Note: the PDK is modified. The flow below ran on ASAP7 with modified .lib files, in which the cells' delays, pin capacitances and power were randomly rescaled. The results are therefore not those of the original ASAP7. The other PDK files (.lef, .gds, wire RC) are unchanged.

==> src/rtl/pipeline_hazard_ctrl.sv <==
// IF/ID and PC sequencing: load-use stalls, taken-branch flushes, memory-wait freezes.
// Optional HAZARD_PERF_EN adds saturating stall/flush/freeze event counters.
module pipeline_hazard_ctrl #(
    parameter int LU_STALL_CYCLES = 1,
    parameter int FLUSH_CYCLES    = 1,
    parameter int CNT_W           = 3
) (
    input  logic        clock,
    input  logic        reset,
    input  logic [4:0]  id_rs,
    input  logic [4:0]  id_rt,
    input  logic        id_uses_rt,
    input  logic        ex_mem_read,
    input  logic [4:0]  ex_rt,
    input  logic        branch_taken,
    input  logic        mem_busy,
    output logic        pc_write,
    output logic        if_id_write,
    output logic        if_id_flush,
    output logic        id_ex_bubble,
`ifdef HAZARD_PERF_EN
    output logic [31:0] stall_count,
    output logic [31:0] flush_count,
    output logic [31:0] freeze_count,
`endif
    output logic [1:0]  hz_state
);

    typedef enum logic [1:0] {
        RUN      = 2'd0,
        LU_STALL = 2'd1,
        FLUSH    = 2'd2
    } hz_state_t;

    // cnt holds the number of further cycles to spend in a state after the current one
    localparam logic [CNT_W-1:0] LU_INIT = (LU_STALL_CYCLES > 1) ? CNT_W'(LU_STALL_CYCLES - 2) : '0;
    localparam logic [CNT_W-1:0] FL_INIT = (FLUSH_CYCLES > 1) ? CNT_W'(FLUSH_CYCLES - 2) : '0;
    localparam logic [CNT_W-1:0] ONE     = CNT_W'(1);

    hz_state_t        state, state_nxt;
    logic [CNT_W-1:0] cnt, cnt_nxt;
    logic             lu;

    assign lu = ex_mem_read && (ex_rt != 5'd0) &&
                ((ex_rt == id_rs) || (id_uses_rt && (ex_rt == id_rt)));

    assign hz_state = reset ? RUN : state;

    always_comb begin
        pc_write     = 1'b1;
        if_id_write  = 1'b1;
        if_id_flush  = 1'b0;
        id_ex_bubble = 1'b0;
        state_nxt    = state;
        cnt_nxt      = cnt;
        if (reset) begin
            pc_write     = 1'b0;
            if_id_write  = 1'b0;
            if_id_flush  = 1'b1;
            id_ex_bubble = 1'b1;
            state_nxt    = RUN;
            cnt_nxt      = '0;
        end else if (mem_busy) begin
            pc_write    = 1'b0;
            if_id_write = 1'b0;
        end else if (state == FLUSH) begin
            // ID holds a flushed NOP, so a branch here cannot be real
            if_id_flush = 1'b1;
            if (cnt == '0) state_nxt = RUN;
            else           cnt_nxt   = cnt - ONE;
        end else if (branch_taken) begin
            if_id_flush = 1'b1;
            cnt_nxt     = FL_INIT;
            state_nxt   = (FLUSH_CYCLES > 1) ? FLUSH : RUN;
        end else if (state == LU_STALL || lu) begin
            pc_write     = 1'b0;
            if_id_write  = 1'b0;
            id_ex_bubble = 1'b1;
            if (state == LU_STALL) begin
                if (cnt == '0) state_nxt = RUN;
                else           cnt_nxt   = cnt - ONE;
            end else begin
                cnt_nxt   = LU_INIT;
                state_nxt = (LU_STALL_CYCLES > 1) ? LU_STALL : RUN;
            end
        end
    end

    always_ff @(posedge clock) begin
        if (reset) begin
            state <= RUN;
            cnt   <= '0;
        end else begin
            state <= state_nxt;
            cnt   <= cnt_nxt;
        end
    end

`ifdef HAZARD_PERF_EN
    always_ff @(posedge clock) begin
        if (reset) begin
            stall_count  <= '0;
            flush_count  <= '0;
            freeze_count <= '0;
        end else begin
            if (id_ex_bubble && !mem_busy && stall_count != 32'hFFFF_FFFF)
                stall_count <= stall_count + 32'd1;
            if (if_id_flush && flush_count != 32'hFFFF_FFFF)
                flush_count <= flush_count + 32'd1;
            if (mem_busy && freeze_count != 32'hFFFF_FFFF)
                freeze_count <= freeze_count + 32'd1;
        end
    end
`endif

endmodule

==> config.mk <==
export PLATFORM = asap7
export DESIGN_NAME = pipeline_hazard_ctrl
export DESIGN_NICKNAME = d
export VERILOG_FILES = /design/src/rtl/pipeline_hazard_ctrl.sv
export SDC_FILE = /design/constraint.sdc
export NUM_CORES = 1
export LEC_CHECK = 0
export BUFFER_PORTS_ARGS = -buffer_cell BUFx4_ASAP7_75t_R
export CAP_MARGIN = 20
export CORE_UTILIZATION = 47
export CORNER = WC
export DETAILED_ROUTE_END_ITERATION = 6
export MAX_ROUTING_LAYER = M5
export PLACE_DENSITY_LB_ADDON = 0.3
export REMOVE_ABC_BUFFERS = 1
export SLEW_MARGIN = 20
export SYNTH_ARGS = -nofsm -noshare
export SYNTH_HDL_FRONTEND = slang
export SYNTH_SLANG_ARGS = --single-unit
export WC_NLDM_LIB_FILES = /design/modified/asap7sc7p5t_AO_RVT_SS_nldm_211120.lib /design/modified/asap7sc7p5t_INVBUF_RVT_SS_nldm_220122.lib /design/modified/asap7sc7p5t_OA_RVT_SS_nldm_211120.lib /design/modified/asap7sc7p5t_SIMPLE_RVT_SS_nldm_211120.lib /design/modified/asap7sc7p5t_SEQ_RVT_SS_nldm_220123.lib
==> constraint.sdc <==
# times in ps, capacitances in fF
create_clock -name clock -period 250 [get_ports clock]
set_clock_uncertainty 15 [all_clocks]
set_input_delay 25 -clock clock [delete_from_list [all_inputs] [get_ports clock]]
set_output_delay 25 -clock clock [all_outputs]
set_load 2 [all_outputs]
==> asap7_excerpts/config.mk <==
# From asap7/config.mk (excerpt)
# A value set with ?= is a default, which the design's own settings replace.
export DONT_USE_CELLS          = *x1p*_ASAP7* *xp*_ASAP7*
export DONT_USE_CELLS          += SDF* ICG*
export IO_PLACER_H             ?= M4
export IO_PLACER_V             ?= M5
export MIN_ROUTING_LAYER       ?= M2
export MIN_CLK_ROUTING_LAYER   ?= M4
export MAX_ROUTING_LAYER       ?= M7
==> asap7_excerpts/tech.lef <==
# From asap7/lef/asap7_tech_1x_201209.lef (excerpt)
LAYER M2
  TYPE ROUTING ;
  DIRECTION HORIZONTAL ;
  WIDTH 0.018 ;
  PITCH 0.045 0.036 ;
END M2
LAYER M3
  TYPE ROUTING ;
  DIRECTION VERTICAL ;
  PITCH 0.036 ;
  WIDTH 0.018 ;
END M3
LAYER M4
  TYPE ROUTING ;
  DIRECTION HORIZONTAL ;
  PITCH 0.048 ;
  WIDTH 0.024 ;
END M4
LAYER M5
  TYPE ROUTING ;
  DIRECTION VERTICAL ;
  PITCH 0.048 ;
  WIDTH 0.024 ;
END M5
LAYER M6
  TYPE ROUTING ;
  DIRECTION HORIZONTAL ;
  PITCH 0.064 ;
  WIDTH 0.032 ;
END M6
LAYER M7
  TYPE ROUTING ;
  DIRECTION VERTICAL ;
  PITCH 0.064 ;
  WIDTH 0.032 ;
  TYPE ROUTING ;
  DIRECTION VERTICAL ;
END M7
# From asap7/lef/asap7sc7p5t_28_R_1x_220121a.lef (excerpt)
SITE asap7sc7p5t
  CLASS CORE ;
  SIZE 0.054 BY 0.270 ;
END asap7sc7p5t
==> asap7_excerpts/setRC.tcl <==
# From asap7/setRC.tcl (excerpt)
# kohm/um and fF/um, for estimates until the routed wires are extracted.
set_layer_rc -layer M2 -resistance 4.62311E-02 -capacitance 1.84542E-01
set_layer_rc -layer M3 -resistance 3.63251E-02 -capacitance 1.53955E-01
set_layer_rc -layer M4 -resistance 2.03083E-02 -capacitance 1.89434E-01
set_layer_rc -layer M5 -resistance 1.93005E-02 -capacitance 1.71593E-01
set_layer_rc -layer M6 -resistance 1.18619E-02 -capacitance 1.76146E-01
set_layer_rc -layer M7 -resistance 1.25311E-02 -capacitance 1.47030E-01
set_wire_rc -signal -resistance 3.23151E-02 -capacitance 1.73323E-01
set_wire_rc -clock -resistance 5.13971E-02 -capacitance 1.44549E-01
==> asap7_excerpts/modified/cells.lib <==
/* Modified .lib (not the original ASAP7 values) */
/* An excerpt, not the whole library; the values are the modified ones that the flow read. It holds,
   for a selection of cell families, the type with the most instances after synthesis of run 1. Some
   cells of the worst setup path after layout of run 1 are included. Some of that path's arcs have
   their delay table, with only the index points near the path's slews and loads. Where several
   tables fit an arc's edges, the slowest sets its delay; tables that set no delay on this path are
   left out. Further tables are examples, with their first few index points only. Units and nominal
   conditions, the same in each file, are given once. Everything else is left out. */
/* /design/modified/asap7sc7p5t_AO_RVT_SS_nldm_211120.lib (modified) */
library (asap7sc7p5t_AO_RVT_SS_nldm_211120) {
  delay_model : table_lookup;
  capacitive_load_unit (1,ff);
  leakage_power_unit : "1pW";
  time_unit : "1ps";
  voltage_unit : "1V";
  input_threshold_pct_fall : 50;
  input_threshold_pct_rise : 50;
  nom_voltage : 0.63;
  output_threshold_pct_fall : 50;
  output_threshold_pct_rise : 50;
  slew_lower_threshold_pct_fall : 10;
  slew_lower_threshold_pct_rise : 10;
  slew_upper_threshold_pct_fall : 90;
  slew_upper_threshold_pct_rise : 90;
  lu_table_template (delay_template_7x7_x1) {
    variable_1 : input_net_transition;
    variable_2 : total_output_net_capacitance;
  }
  power_lut_template (power_template_7x7_x1) {
    variable_1 : input_transition_time;
    variable_2 : total_output_net_capacitance;
  }
  cell (AO31x2_ASAP7_75t_R) {
    area : 0.23328;
    pin (Y) {
      direction : output;
      function : "(A1 * A2 * A3) + (B)";
      timing () {
        related_pin : "A2";
        timing_sense : positive_unate;
        timing_type : combinational;
        cell_rise (delay_template_7x7_x1) {
          index_1 ("10, 20, 40");
          index_2 ("1.44, 2.88");
          values ( \
            "26.9129, 31.8247", \
            "29.0328, 33.9439", \
            "33.0879, 38" \
          );
        }
      }
      timing () {
        related_pin : "B";
        timing_sense : positive_unate;
        timing_type : combinational;
        when : "(A1 * A2 * !A3)";
        cell_rise (delay_template_7x7_x1) {
          index_1 ("5, 10, 20");
          index_2 ("1.44, 2.88, 5.76");
          values ( \
            "27.6837, 32.9983, 41.8736", \
            "29, 34.2683, 43.1631", \
            "31.9802, 37.2336, 46.1122" \
          );
        }
      }
    }
    pin (A1) {
      direction : input;
      capacitance : 0.912116;
      rise_capacitance : 0.904445;
      fall_capacitance : 0.912116;
    }
    pin (A2) {
      direction : input;
      capacitance : 0.847468;
      rise_capacitance : 0.847468;
      fall_capacitance : 0.845381;
    }
    pin (A3) {
      direction : input;
      capacitance : 0.839165;
      rise_capacitance : 0.839165;
      fall_capacitance : 0.835049;
    }
    pin (B) {
      direction : input;
      capacitance : 0.764706;
      rise_capacitance : 0.764706;
      fall_capacitance : 0.764332;
    }
  }
  cell (AOI211x1_ASAP7_75t_R) {
    area : 0.17496;
    leakage_power () {
      value : 3433.65;
    }
    pin (Y) {
      direction : output;
      function : "(!A1 * !B * !C) + (!A2 * !B * !C)";
      internal_power () {
        related_pin : "C";
        when : "(!A1 * !A2 * !B)";
        rise_power (power_template_7x7_x1) {
          index_1 ("5, 10, 20");
          index_2 ("0.72, 1.44, 2.88");
          values ( \
            "0.259559, 0.262339, 0.264372", \
            "0.254154, 0.257256, 0.260936", \
            "0.248396, 0.250818, 0.255493" \
          );
        }
      }
    }
    pin (A1) {
      direction : input;
      capacitance : 0.677051;
      rise_capacitance : 0.674739;
      fall_capacitance : 0.677051;
    }
    pin (A2) {
      direction : input;
      capacitance : 0.750147;
      rise_capacitance : 0.741691;
      fall_capacitance : 0.750147;
    }
    pin (B) {
      direction : input;
      capacitance : 0.729903;
      rise_capacitance : 0.72213;
      fall_capacitance : 0.729903;
    }
    pin (C) {
      direction : input;
      capacitance : 0.804924;
      rise_capacitance : 0.804924;
      fall_capacitance : 0.802387;
    }
  }
}
/* /design/modified/asap7sc7p5t_INVBUF_RVT_SS_nldm_220122.lib (modified) */
library (asap7sc7p5t_INVBUF_RVT_SS_nldm_211120) {
  lu_table_template (delay_template_7x7_x1) {
    variable_1 : input_net_transition;
    variable_2 : total_output_net_capacitance;
  }
  cell (BUFx2_ASAP7_75t_R) {
    area : 0.0729;
    leakage_power () {
      value : 3375.76;
    }
    pin (Y) {
      direction : output;
      function : "A";
    }
    pin (A) {
      direction : input;
      capacitance : 0.602735;
      rise_capacitance : 0.602735;
      fall_capacitance : 0.602586;
    }
  }
  cell (BUFx4_ASAP7_75t_R) {
    area : 0.10206;
    pin (Y) {
      direction : output;
      function : "A";
      timing () {
        related_pin : "A";
        timing_sense : positive_unate;
        timing_type : combinational;
        cell_rise (delay_template_7x7_x1) {
          index_1 ("5, 10, 20");
          index_2 ("2.88, 5.76");
          values ( \
            "17.7618, 20.9206", \
            "18.6788, 21.8547", \
            "20.6053, 23.7738" \
          );
        }
      }
    }
    pin (A) {
      direction : input;
      capacitance : 0.608548;
      rise_capacitance : 0.608548;
      fall_capacitance : 0.607656;
    }
  }
  cell (INVx1_ASAP7_75t_R) {
    area : 0.04374;
    leakage_power () {
      value : 1562.82;
    }
    pin (Y) {
      direction : output;
      function : "!A";
      timing () {
        related_pin : "A";
        timing_sense : negative_unate;
        timing_type : combinational;
        cell_rise (delay_template_7x7_x1) {
          index_1 ("5, 10, 20");
          index_2 ("0.72, 1.44, 2.88");
          values ( \
            "9.24051, 13.5997, 22.2072", \
            "10.8861, 15.2753, 23.8927", \
            "14.1453, 18.6268, 27.2635" \
          );
        }
      }
    }
    pin (A) {
      direction : input;
      capacitance : 0.781334;
      rise_capacitance : 0.781334;
      fall_capacitance : 0.780451;
    }
  }
}
/* /design/modified/asap7sc7p5t_OA_RVT_SS_nldm_211120.lib (modified) */
library (asap7sc7p5t_OA_RVT_SS_nldm_211120) {
  lu_table_template (delay_template_7x7_x1) {
    variable_1 : input_net_transition;
    variable_2 : total_output_net_capacitance;
  }
  cell (OA21x2_ASAP7_75t_R) {
    area : 0.10206;
    leakage_power () {
      value : 3169.51;
    }
    pin (Y) {
      direction : output;
      function : "(A1 * B) + (A2 * B)";
      timing () {
        related_pin : "B";
        timing_sense : positive_unate;
        timing_type : combinational;
        when : "(A1 * !A2)";
        cell_rise (delay_template_7x7_x1) {
          index_1 ("20, 40");
          index_2 ("1.44, 2.88");
          values ( \
            "21.4952, 25.0294", \
            "24.5144, 28.0465" \
          );
        }
      }
    }
    pin (A1) {
      direction : input;
      capacitance : 0.610476;
      rise_capacitance : 0.604914;
      fall_capacitance : 0.610476;
    }
    pin (A2) {
      direction : input;
      capacitance : 0.64608;
      rise_capacitance : 0.64608;
      fall_capacitance : 0.645153;
    }
    pin (B) {
      direction : input;
      capacitance : 0.632614;
      rise_capacitance : 0.632614;
      fall_capacitance : 0.625401;
    }
  }
}
/* /design/modified/asap7sc7p5t_SIMPLE_RVT_SS_nldm_211120.lib (modified) */
library (asap7sc7p5t_SIMPLE_RVT_SS_nldm_211120) {
  lu_table_template (delay_template_7x7_x1) {
    variable_1 : input_net_transition;
    variable_2 : total_output_net_capacitance;
  }
  power_lut_template (power_template_7x7_x1) {
    variable_1 : input_transition_time;
    variable_2 : total_output_net_capacitance;
  }
  cell (AND2x2_ASAP7_75t_R) {
    area : 0.08748;
    leakage_power () {
      value : 3139.26;
    }
    pin (Y) {
      direction : output;
      function : "(A * B)";
    }
    pin (A) {
      direction : input;
      capacitance : 0.425121;
      rise_capacitance : 0.425121;
      fall_capacitance : 0.415296;
    }
    pin (B) {
      direction : input;
      capacitance : 0.465869;
      rise_capacitance : 0.465394;
      fall_capacitance : 0.465869;
    }
  }
  cell (AND5x2_ASAP7_75t_R) {
    area : 0.2916;
    pin (Y) {
      direction : output;
      function : "(A * B * C * D * E)";
      timing () {
        related_pin : "E";
        timing_sense : positive_unate;
        timing_type : combinational;
        cell_rise (delay_template_7x7_x1) {
          index_1 ("20, 40");
          index_2 ("5.76, 11.52");
          values ( \
            "44.0763, 55.877", \
            "46.3041, 58.0739" \
          );
        }
      }
    }
    pin (A) {
      direction : input;
      capacitance : 0.884273;
      rise_capacitance : 0.881818;
      fall_capacitance : 0.884273;
    }
    pin (B) {
      direction : input;
      capacitance : 0.840848;
      rise_capacitance : 0.840848;
      fall_capacitance : 0.811516;
    }
    pin (C) {
      direction : input;
      capacitance : 0.866699;
      rise_capacitance : 0.866699;
      fall_capacitance : 0.836763;
    }
    pin (D) {
      direction : input;
      capacitance : 0.837886;
      rise_capacitance : 0.837886;
      fall_capacitance : 0.801002;
    }
    pin (E) {
      direction : input;
      capacitance : 0.824666;
      rise_capacitance : 0.824666;
      fall_capacitance : 0.788685;
    }
  }
  cell (NOR2x1_ASAP7_75t_R) {
    area : 0.08748;
    leakage_power () {
      value : 3016.14;
    }
    pin (Y) {
      direction : output;
      function : "(!A * !B)";
      timing () {
        related_pin : "A";
        timing_sense : negative_unate;
        timing_type : combinational;
        cell_rise (delay_template_7x7_x1) {
          index_1 ("5, 10, 20");
          index_2 ("0.72, 1.44, 2.88");
          values ( \
            "7.25124, 9.6693, 14.4526", \
            "8.09994, 10.5359, 15.3389", \
            "9.56914, 12.0233, 16.8555" \
          );
        }
      }
    }
    pin (A) {
      direction : input;
      capacitance : 1.20346;
      rise_capacitance : 1.16876;
      fall_capacitance : 1.20346;
    }
    pin (B) {
      direction : input;
      capacitance : 1.22324;
      rise_capacitance : 1.22324;
      fall_capacitance : 1.22103;
    }
  }
  cell (OR2x2_ASAP7_75t_R) {
    area : 0.08748;
    leakage_power () {
      value : 2812.29;
    }
    pin (Y) {
      direction : output;
      function : "(A) + (B)";
      timing () {
        related_pin : "A";
        timing_sense : positive_unate;
        timing_type : combinational;
        cell_rise (delay_template_7x7_x1) {
          index_1 ("5, 10, 20");
          index_2 ("1.44, 2.88");
          values ( \
            "21.9989, 26.4737", \
            "23.5869, 28.0575", \
            "26.5959, 31.0549" \
          );
        }
      }
    }
    pin (A) {
      direction : input;
      capacitance : 0.463573;
      rise_capacitance : 0.45535;
      fall_capacitance : 0.463573;
    }
    pin (B) {
      direction : input;
      capacitance : 0.477085;
      rise_capacitance : 0.477085;
      fall_capacitance : 0.476099;
    }
  }
  cell (XNOR2x1_ASAP7_75t_R) {
    area : 0.17496;
    leakage_power () {
      value : 7079.33;
    }
    pin (Y) {
      direction : output;
      function : "(A * B) + (!A * !B)";
      timing () {
        related_pin : "A";
        timing_sense : positive_unate;
        timing_type : combinational;
        when : "B";
        cell_rise (delay_template_7x7_x1) {
          index_1 ("10, 20");
          index_2 ("0.72, 1.44");
          values ( \
            "26.7962, 29.7974", \
            "29.8979, 32.7885" \
          );
        }
      }
      internal_power () {
        related_pin : "B";
        when : "!A";
        rise_power (power_template_7x7_x1) {
          index_1 ("5, 10, 20");
          index_2 ("0.72, 1.44, 2.88");
          values ( \
            "0.294571, 0.295629, 0.296495", \
            "0.291271, 0.292287, 0.294215", \
            "0.288011, 0.289579, 0.291593" \
          );
        }
      }
    }
    pin (A) {
      direction : input;
      capacitance : 1.29558;
      rise_capacitance : 1.28447;
      fall_capacitance : 1.29558;
    }
    pin (B) {
      direction : input;
      capacitance : 1.30379;
      rise_capacitance : 1.29843;
      fall_capacitance : 1.30379;
    }
  }
}
/* /design/modified/asap7sc7p5t_SEQ_RVT_SS_nldm_220123.lib (modified) */
library (asap7sc7p5t_SEQ_RVT_SS_nldm_220123) {
  lu_table_template (delay_template_7x7) {
    variable_1 : input_net_transition;
    variable_2 : total_output_net_capacitance;
  }
  power_lut_template (passive_power_template_7x1) {
    variable_1 : input_transition_time;
  }
  cell (DFFHQNx1_ASAP7_75t_R) {
    area : 0.2916;
    leakage_power () {
      value : 7083.54;
    }
    pin (QN) {
      direction : output;
      function : "IQN";
      timing () {
        related_pin : "CLK";
        timing_sense : non_unate;
        timing_type : rising_edge;
        cell_rise (delay_template_7x7) {
          index_1 ("5, 10, 20");
          index_2 ("0.72, 1.44");
          values ( \
            "39.2693, 43.6248", \
            "40.2993, 44.6518", \
            "42.397, 46.7467" \
          );
        }
      }
    }
    pin (CLK) {
      direction : input;
      capacitance : 0.571697;
      rise_capacitance : 0.571606;
      fall_capacitance : 0.571697;
      internal_power () {
        when : "(!D * !QN)";
        fall_power (passive_power_template_7x1) {
          index_1 ("5, 10, 20");
          values ( \
            "0.437763, 0.435723, 0.431749" \
          );
        }
      }
    }
    pin (D) {
      direction : input;
      capacitance : 0.671649;
      rise_capacitance : 0.671649;
      fall_capacitance : 0.663881;
    }
    ff (IQN,IQNN) {
      clocked_on : "CLK";
      next_state : "!D";
    }
  }
}
# results with the modified .lib
# ---- Use of the excerpt's cells after synthesis of run 1
# lib_cell count total_area_um2
set synth_cell_usage {}
lappend synth_cell_usage {INVx1 7 0.306}
lappend synth_cell_usage {XNOR2x1 6 1.050}
lappend synth_cell_usage {DFFHQNx1 5 1.458}
lappend synth_cell_usage {OA21x2 5 0.510}
lappend synth_cell_usage {NOR2x1 5 0.437}
lappend synth_cell_usage {AOI211x1 3 0.525}
lappend synth_cell_usage {AND2x2 3 0.262}
lappend synth_cell_usage {OR2x2 3 0.262}
lappend synth_cell_usage {AO31x2 2 0.467}
lappend synth_cell_usage {BUFx2 2 0.146}
lappend synth_cell_usage {AND5x2 1 0.292}
lappend synth_cell_usage {{other types (12)} 19 2.289}
lappend synth_cell_usage {{all cells} 61 8.004}

# ---- Slew, load and delay along the final worst setup path of run 1
# Extracted parasitics: loads include the wires, and delays are computed at the effective capacitance, not at the whole load.
dict set report layout_launch {
  path_type {in2out}
  port_arrival_ps 25.0
}
# lib_cell pins edge_in_out input_wire_delay_ps in_slew_ps output_load_fF arc_delay_ps
set layout_path_arcs {}
lappend layout_path_arcs {BUFx4 A->Y rise->rise 0.1 0.2 3.83 17.8}
lappend layout_path_arcs {XNOR2x1 A->Y rise->rise 0.2 13.0 0.89 28.4}
lappend layout_path_arcs {AND5x2 E->Y rise->rise 0.1 22.6 0.80 34.2}
lappend layout_path_arcs {AO31x2 B->Y rise->rise 0.1 12.1 1.55 30.0}
lappend layout_path_arcs {AO31x2 A2->Y rise->rise 0.1 17.9 1.95 30.3}
lappend layout_path_arcs {OA21x2 B->Y rise->rise 0.1 20.3 0.64 19.6}
lappend layout_path_arcs {BUFx4 A->Y rise->rise 0.0 8.4 2.15 17.5}
dict set report layout_capture {
  t_arrival_ps 203.6
  required_ps 210.0
  slack_ps 6.4
}

# results with the modified .lib
==> results.md, run 1 <==
- Commonest cells after routing, fill and taps aside: BUFx4_ASAP7_75t_R, BUFx2_ASAP7_75t_R, INVx1_ASAP7_75t_R
- Drc violations: 0
- Top-level I/O count: 27
- Cells after Synth: 61
- Area Growth Syn to Fin: 48.82%
- TritonCTS clock tree: done
- Clock network latency to the later pin of the worst-skew pair: 28 ps
- Total Nets Final: 115
- WHS: 5.566 ps
- Count of antenna diodes in the layout: 0
- Actual transition at the worst max-transition pin: 40.37 ps
- Worst Path Arrival: 204 ps
- Critical Path Source Type: input pin
- Post-DR vias/cell: 5.322
- Async S/R FF share, synth: 0
- Combinational family with the most area after synthesis: compound AO/OA/AOI/OAI gates
- Leading register cell type out of synthesis: DFFHQNx1_ASAP7_75t_R
- Simple-gate share of the synthesized area: 0.2186
- Clk sink count: 5
- Endpoint type of the worst setup path: output pin
- Die height: 6.126 um
- CTS Hold Buffers Added: 0
- First-pass iteration count of the detailed router: 3
- Standby leakage power: 0.2800 uW
- H-tree levels: 1
- Largest fanout on the critical path: 4
- Number of cells upsized or downsized after cts: 0
- R2R Path Start: state[1]
- Pin count of the biggest net entering global routing: 12
- Fraction of synthesized cell area in xor and xnor cells: 0.2113
- Final Setup Violations: 0
- Pwr Total: 72.69 uW
- Area share of fa/ha/maj cells after synthesis: 0
- End-of-flow core utilization: 0.7781
- Final Cycle Share: 0.9743
- Leading cell type in the layout, fill and taps excluded: BUFx4_ASAP7_75t_R
- Iteration-0 DRC count of the detailed router: 6
- Vias in the first global route: 679
- Number of hold violations in the final report: 0
- Routed WL per cell: 1.322 um
- Layout cell share with drive strength beyond 1: 0.5806
- Final wirelength: 160 um
- Max-cap violations: 0
- R2R cell count: 5
- Count of port buffers added during placement: 26
- Count of vias placed by the detailed router: 644
- Number of buffers created by CTS: 3
- Die footprint: 37.53 um2
- Flop2flop setup slack: 33 ps
- Die width: 6.126 um
- Share of synthesized area occupied by flip-flops and latches: 0.1821
- Status: finished, final reports clean
- Worst-case headroom to the max-slew limit: 0.8739
- Post-Place Worst Slack: 3.370 ps
- Global-route wire length before repair: 273 um
- End of the worst register-to-register path: cnt[2]
- Total power density per cell area: 6102 nW/um2
- Count of unique library cells instantiated by Yosys: 23
- Flop and latch count out of synthesis: 5
- Total of warnings raised by yosys: 1
- Total Routing Usage GR: 0.07719
- RSZ-0062 raised after global routing: no
- Remaining antenna violation count after routing: 0
- Starting utilization of the core area: 0.5228
- Post-detailed-placement half-perimeter wirelength: 140.5 um
- Mean area per synthesized cell: 0.1312 um2
- Root Buffer Master: BUFx2_ASAP7_75t_R
- Summed negative setup slack over all endpoints: 0 ps
- Cell area after technology mapping: 8.004 um2
- Routability Congestion: 0.4907
- Worst ir drop on vdd: 3.008 mV
- Data required, critical path: 210 ps
- Total gr overflow: 0
- Maximum achievable frequency: 4106 MHz
- Clock period minus worst slack: 243.6 ps
- Category of the critical setup timing path: in -> out
- Number of cells on the worst hold path: 2
- Hold path start: reset
- PnR worst setup slack: 6.435 ps
- Final-layout fill cell count: 87
- Endpoint, Worst Hold: cnt[2]
- Path type of the worst min-delay path: in -> reg
- Row count: 14
- Number of max-slew violations in the final report: 0
- Core region area: 15.31 um2
- CTS max path bufs: 2
- Share of the synthesized area in compound gates (AO/OA/AOI/OAI): 0.3315
- Clock transition time at the flip-flop clock pins of the worst setup and hold paths: 11 ps
[per-stage QoR]
step / std cells / cell area, um2
6_report: 121 / 11.91
5_1_grt: 121 / 11.91
4_1_cts: 120 / 11.84
3_5_place_dp: 114 / 11.40
3_3_place_gp: 114 / 11.40
2_1_floorplan: 59 / 7.859
[cells by family after synthesis]
logic type             Yosys count
XOR/XNOR                        10
flip-flops                       5
buffers and inverters            9
AND/OR/NAND/NOR                 17
AO/OA/AOI/OAI                   20
[where the power goes]
part	switching, uW	internal [uW]
registers	0	18.4
clock network	9.05	17.6
logic	8.60	18.8
[layout make-up]
class,count,area [um2],area share
inverter,7,0.3062,0.02570
clock buffer,4,0.2916,0.02448
timing repair buffer,30,2.945,0.2472
multi-input combinational,47,6.094,0.5116
tap,28,0.8165,0.06854
sequential,5,1.458,0.1224
[how the worst max path moves through the flow]
| stage | start | end | slack (ps) | cells after the start |
|---|---|---|---|---|
| floorplan | state[1] | cnt[0] | 26 | 5 |
| global placement | ex_rt[0] | id_ex_bubble | 5 | 7 |
| detailed placement | ex_rt[0] | id_ex_bubble | 3 | 7 |
| CTS | ex_rt[0] | id_ex_bubble | 3 | 7 |
| global route | ex_rt[0] | id_ex_bubble | 2 | 7 |
| finish | ex_rt[0] | id_ex_bubble | 6 | 7 |
[state kept, by name (all words and copies together) (netlist names)]
signal  count
cnt         3
state       2
[worst max-delay path, cell delays in order]
cell and delay [ps]:
BUFx4_ASAP7_75t_R 18, XNOR2x1_ASAP7_75t_R 28, AND5x2_ASAP7_75t_R 34, AO31x2_ASAP7_75t_R 30, AO31x2_ASAP7_75t_R 30, OA21x2_ASAP7_75t_R 20
BUFx4_ASAP7_75t_R 18
[cell usage after synthesis, drive strengths merged, types with 2 or more instances]
cell type / instances / area share
XNOR2: 8 / 0.17
INV: 7 / 0.038
DFFHQN: 5 / 0.18
NOR2: 5 / 0.055
OA21: 5 / 0.064
AO21: 4 / 0.046
AND2: 3 / 0.033
AOI211: 3 / 0.066
OR2: 3 / 0.033
AO31: 2 / 0.058
AOI21: 2 / 0.029
BUF: 2 / 0.018
OAI21: 2 / 0.029
OR4: 2 / 0.026
XOR2: 2 / 0.040
[routing by layer]
metal	GRT usage	routed length [um]	share of wire	vias up
M1	-	-	-	268
M2	0.1203	56	0.35	316
M3	0.1079	69	0.43	42
M4	0.02715	15	0.094	18
M5	0.03762	18	0.11	0
M6	-	0	0	0
M7	-	0	0	-
[repair_timing]
action	in CTS	in global routing
pin swaps	0	1
endpoints found under the setup margin	1	1
gates cloned	0	0
setup buffers	2	1
Note: power is estimated with default switching activity, not from simulation.
==> run 2: changes to the inputs <==
--- a/constraint.sdc
+++ b/constraint.sdc
@@ -4,3 +4,3 @@
 set_input_delay 25 -clock clock [delete_from_list [all_inputs] [get_ports clock]]
 set_output_delay 25 -clock clock [all_outputs]
-set_load 2 [all_outputs]
+set_load 5 [all_outputs]
# results with the modified .lib
==> run 2 against run 1 <==
Effect of this change: clock power hardly changed; fmax hardly changed; critical endpoint unchanged; critical path type unchanged; first-iteration DRC count is 50% lower; highest routed layer unchanged.
==> results.md, run 2 (synthesis results as in run 1) <==
- Core region area: 15.31 um2
- Die height: 6.126 um
- H-tree levels: 1
- Endpoint type of the worst setup path: output pin
- RSZ-0062 raised after global routing: no
- Post-route insts no fill: 122
- R2R Path Start: state[1]
- Largest fanout on the critical path: 3
- Max reg flops: 3
- Count of port buffers added during placement: 26
- Family of cells with the greatest summed delay on the critical path: compound AO/OA/AOI/OAI gates
- Clock transition time at the flip-flop clock pins of the worst setup and hold paths: 12 ps
- Count of vias placed by the detailed router: 685
- Endpoint, Worst Hold: cnt[2]
- Total power density per cell area: 6201 nW/um2
- CTS max path bufs: 2
- Final Cycle Share: 0.9741
- Actual transition at the worst max-transition pin: 42.25 ps
- Die footprint: 37.53 um2
- Clock network latency to the later pin of the worst-skew pair: 28 ps
- Number of buffers and inverters on the critical path: 2
- Starting utilization of the core area: 0.5228
- Routed wl M3: 79 um
- First-pass iteration count of the detailed router: 2
- Sequence of cells on the critical path: BUFx4 -> XNOR2x1 -> AND5x2 -> AO31x2 -> AO31x2 -> OA21x2 -> BUFx4f
- Routed wl M4: 13 um
- Area used by multi-input combinational logic: 6.094 um2
- Path type of the worst min-delay path: in -> reg
- WHS: 5.236 ps
- R2R cell count: 5
- Critical-path cell with the highest stage delay: AND5x2_ASAP7_75t_R
- Global-route wire length before repair: 273 um
- Routability Congestion: 0.5166
- Category of the critical setup timing path: in -> out
- Row count: 14
- Most flop-heavy register: cnt
- Number of placed instances, taps included: 116
- Vias in the first global route: 645
- Hold path start: reset
- Worst Path Arrival: 204 ps
- Total Nets Final: 116
- Data required, critical path: 210 ps
- Worst ir drop on vdd: 2.669 mV
- Clk sink count: 5
- Remaining antenna violation count after routing: 0
- Post-detailed-placement half-perimeter wirelength: 142.1 um
- Number of cells on the worst hold path: 2
- Worst-case headroom to the max-slew limit: 0.8680
- TritonCTS clock tree: done
- Routed WL per cell: 1.393 um
- PnR worst setup slack: 6.485 ps
- Status: finished, final reports clean
- Critical Path Source Type: input pin
- Root Buffer Master: BUFx2_ASAP7_75t_R
- Sum of routed wire segments on M2: 63 um
- Commonest cells after routing, fill and taps aside: BUFx4_ASAP7_75t_R, BUFx2_ASAP7_75t_R, INVx1_ASAP7_75t_R
- Number of buffers created by CTS: 3
- Summed negative setup slack over all endpoints: 0 ps
- Final wirelength: 170 um
- Maximum achievable frequency: 4107 MHz
- Max-cap violations: 0
- Standby leakage power: 0.2834 uW
- Sequential cell area: 1.458 um2
- End of the worst register-to-register path: cnt[2]
- Area Growth Syn to Fin: 50.10%
- Iteration-0 DRC count of the detailed router: 3
- Critical Path Max Stage Delay: 33 ps
- Total gr overflow: 0
- Final-layout fill cell count: 82
- Final Setup Violations: 0
- Leading cell type in the layout, fill and taps excluded: BUFx4_ASAP7_75t_R
- Most Frequent Cell on Critical Path: AO31x2_ASAP7_75t_R
- Drc violations: 0
- Post-Place Worst Slack: 2.307 ps
- Pin count of the biggest net entering global routing: 12
- Clock period minus worst slack: 243.5 ps
- Number of hold violations in the final report: 0
- Flop2flop setup slack: 29 ps
- Number of max-slew violations in the final report: 0
- Die width: 6.126 um
- Largest registers in the final layout: cnt x3, state x2
- Top-level I/O count: 27
- Total Routing Usage GR: 0.07822
- End-of-flow core utilization: 0.7848
- Count of antenna diodes in the layout: 0
- Layout cell share with drive strength beyond 1: 0.5851
- Post-DR vias/cell: 5.615
## run 2: worst register-to-register path, stage delays in order (launching register included)
cell	delay, ps
DFFHQNx1_ASAP7_75t_R	46
BUFx2_ASAP7_75t_R	23
XOR2x2_ASAP7_75t_R	40
OA21x2_ASAP7_75t_R	22
AO21x2_ASAP7_75t_R	41
AOI211x1_ASAP7_75t_R	21
## run 2: power breakdown
group          internal [uW]  leakage [uW]  switching [uW]  total, uW
Clock                   17.6       0.00675            9.17       26.7
Combinational           19.1         0.249            10.0       29.3
Sequential              18.4        0.0281               0       18.4
## run 2: metal layers
layer  global-route usage  part of all wire
M5                0.03398             0.076
M4                0.02597             0.076
M6                      -                 0
M7                      -                 0
M2                 0.1295              0.37
M3                 0.1070              0.46
## run 2: cell type report
type,instances,share of cell area
repair buffers,31,0.2536
flip-flops and latches,5,0.1214
multi-input cells,47,0.5073
clock buffers,4,0.02427
well taps,28,0.06796
inverters,7,0.02549
## run 2: metrics by stage
stage / cell area, um2 / power (uW)
2_1_floorplan: 7.859 / 32.91
3_5_place_dp: 11.55 / 48.03
5_1_grt: 12.01 / 76.50
3_3_place_gp: 11.55 / 47.80
4_1_cts: 11.91 / 74.69
6_report: 12.01 / 74.50
## run 2: worst max path at each step
stage	end	startpoint	slack [ps]	depth (start not counted)
final	id_ex_bubble	ex_rt[3]	6	7
after global routing	id_ex_bubble	ex_rt[3]	3	7
after CTS	id_ex_bubble	state[0]	2	6
after detailed placement	id_ex_bubble	ex_rt[3]	2	7
after global placement	id_ex_bubble	ex_rt[3]	5	7
after floorplan	cnt[0]	state[1]	26	5
## run 2: timing repair
item	in CTS	in global routing
setup buffers	1	1
resized for setup	0	2
setup endpoints to repair	3	1
pin swaps	0	2
cloned	0	0
hold buffers	0	0
hold endpoints to repair	0	0
==> run 3: changes to the inputs <==
CORE_UTILIZATION = 45   (was 47)
# results with the modified .lib
==> run 3 against run 2 <==
Effect of this change: global-route usage down 0.19 points; final area down 0.24%; first-iteration DRC count down 67%; via count down 6.1%; utilization down 7.3 points; flip-flop and latch count unchanged; clock-buffer cell count unchanged; setup slack worse by 0.88 ps; power down 0.95%; wire length down 11%; worst hold slack worse by 0.094 ps; critical path type unchanged; highest routed layer unchanged.
==> results.md, run 3 (synthesis results as in run 1) <==
- Status: finished, final reports clean
- Clock transition time at the flip-flop clock pins of the worst setup and hold paths: 11 ps
- Number of cells on the worst hold path: 2
- Vias in the first global route: 659
- Worst-case headroom to the max-slew limit: 0.8757
- Die height: 6.217 um
- Routed wl M4: 17 um
- Total power density per cell area: 6157 nW/um2
- Logic gate share of total power: 0.391
- Clock network latency to the later pin of the worst-skew pair: 28 ps
- Cell area reported after detailed placement: 11.61 um2
- Drc violations: 0
- Path type of the worst min-delay path: in -> reg
- First-pass iteration count of the detailed router: 2
- Core region area: 16.84 um2
- Clock group share of total power: 0.360
- R2R cell count: 5
- Sequence of cells on the critical path: BUFx4 -> XNOR2x1 -> AND5x2 -> AO31x2 -> AO31x2 -> OA21x2 -> BUFx4f
- Total Routing Usage GR: 0.07629
- Critical-path cell with the highest stage delay: AND5x2_ASAP7_75t_R
- Root Buffer Master: BUFx2_ASAP7_75t_R
- H-tree levels: 1
- CTS max path bufs: 2
- Hold path start: reset
- R2R Path Start: state[1]
- Summed negative setup slack over all endpoints: 0 ps
- Share of total power in sequential cells: 0.250
- Leading cell type in the layout, fill and taps excluded: BUFx4_ASAP7_75t_R
- Global-route wire length before repair: 271 um
- Top-level I/O count: 27
- Critical Path Source Type: input pin
- Most Frequent Cell on Critical Path: AO31x2_ASAP7_75t_R
- Layout cell share with drive strength beyond 1: 0.5806
- Max reg flops: 3
- Post-route insts no fill: 123
- Count of vias placed by the detailed router: 643
- Final wirelength: 151 um
- Number of max-slew violations in the final report: 0
- Routability Congestion: 0.4808
- Category of the critical setup timing path: in -> out
- Number of buffers created by CTS: 3
- Standby leakage power: 0.2784 uW
- Proportion of total power due to net switching: 0.2532
- Iteration-0 DRC count of the detailed router: 1
- Routed WL per cell: 1.228 um
- Most flop-heavy register: cnt
- Launching element of the worst setup path: ex_rt[1]
- Max-cap violations: 0
- Int Pwr: 54.83 uW
- Data required, critical path: 210 ps
- Clk sink count: 5
- Final Setup Violations: 0
- Total gr overflow: 0
- Worst Path Arrival: 204 ps
- Final Cycle Share: 0.9776
- Post-detailed-placement half-perimeter wirelength: 138.9 um
- Die footprint: 38.65 um2
- Die width: 6.217 um
- Starting utilization of the core area: 0.4753
- Area Growth Syn to Fin: 49.74%
- CTS Hold Buffers Added: 0
- Number of placed instances, taps included: 118
- Largest fanout on the critical path: 3
- Worst ir drop on vdd: 2.808 mV
- Layout Cell Area excl Fill: 11.98 um2
- Endpoint type of the worst setup path: output pin
- Number of hold violations in the final report: 0
- Switching component of the power: 18.69 uW
- Remaining antenna violation count after routing: 0
- Commonest cells after routing, fill and taps aside: BUFx4_ASAP7_75t_R, BUFx2_ASAP7_75t_R, INVx1_ASAP7_75t_R
- Clock period minus worst slack: 244.4 ps
- Row count: 15
- Count of antenna diodes in the layout: 0
- Largest registers in the final layout: cnt x3, state x2
- Maximum achievable frequency: 4092 MHz
- RSZ-0062 raised after global routing: no
- End-of-flow core utilization: 0.7117
- Routed wl M3: 68 um
- Count of port buffers added during placement: 26
- Total Nets Final: 115
- Pin count of the biggest net entering global routing: 12
- Sum of routed wire segments on M2: 50 um
- TritonCTS clock tree: done
- Post-DR vias/cell: 5.228
- Critical Path Max Stage Delay: 34 ps
- Actual transition at the worst max-transition pin: 39.78 ps
[run 3: cell count changes in the layout (fill, tap and decap cells not counted)]
cell,before,now
BUFx3_ASAP7_75t_R,1,0
[run 3: path summary, 6_finish.rpt]
| kind | end | slack [ps] |
|---|---|---|
| max | id_ex_bubble | 6 |
| min | cnt[2] | 5 |
| max reg2reg | state[1] | 31 |
| min reg2reg | cnt[2] | 39 |
[run 3: metrics by stage]
stage / total power, uW / worst slack [ps] / hold WS [ps]
floorplan: 32.91 / 26.35 / 8.502
global placement: 47.45 / 3.501 / 35.00
detailed placement: 47.63 / 1.135 / 35.41
CTS: 74.12 / 0.8391 / 5.609
global route: 76.24 / 0.6001 / 6.234
finish: 73.79 / 5.604 / 5.142
[run 3: layer usage]
layer,share of wire,track usage
M2,0.33,0.1102
M3,0.45,0.1071
M4,0.11,0.04056
M5,0.093,0.03325
M6,0,-
M7,0,-
[run 3: what timing repair did]
item | 4_1_cts | 5_1_grt
setup buffers | 1 | 0
resized for setup | 0 | 1
pin swaps | 0 | 2
endpoints found under the setup margin | 1 | 1
[run 3: cell type report]
cell class	count	area (um2)
fillers	96	4.855
flip-flops and latches	5	1.458
well taps	30	0.8748
inverters	7	0.3062
clock buffers	4	0.2916
multi-input cells	47	6.094
repair buffers	30	2.960
[run 3: worst max-delay path, delay by kind of cell]
family	cells	cell delay, ps
AO/OA/AOI/OAI	3	84
AND/OR/NAND/NOR	1	34
buffers and inverters	2	32
XOR/XNOR	1	28
[run 3: power groups by stage]
stage | Clock [uW] | Combinational [uW] | Sequential [uW]
after floorplan | 0 | 14.2 | 18.8
after global placement | 0 | 28.7 | 18.8
after detailed placement | 0 | 28.9 | 18.8
after CTS | 26.8 | 28.9 | 18.4
after global routing | 28.1 | 29.7 | 18.4
final | 26.5 | 28.8 | 18.4
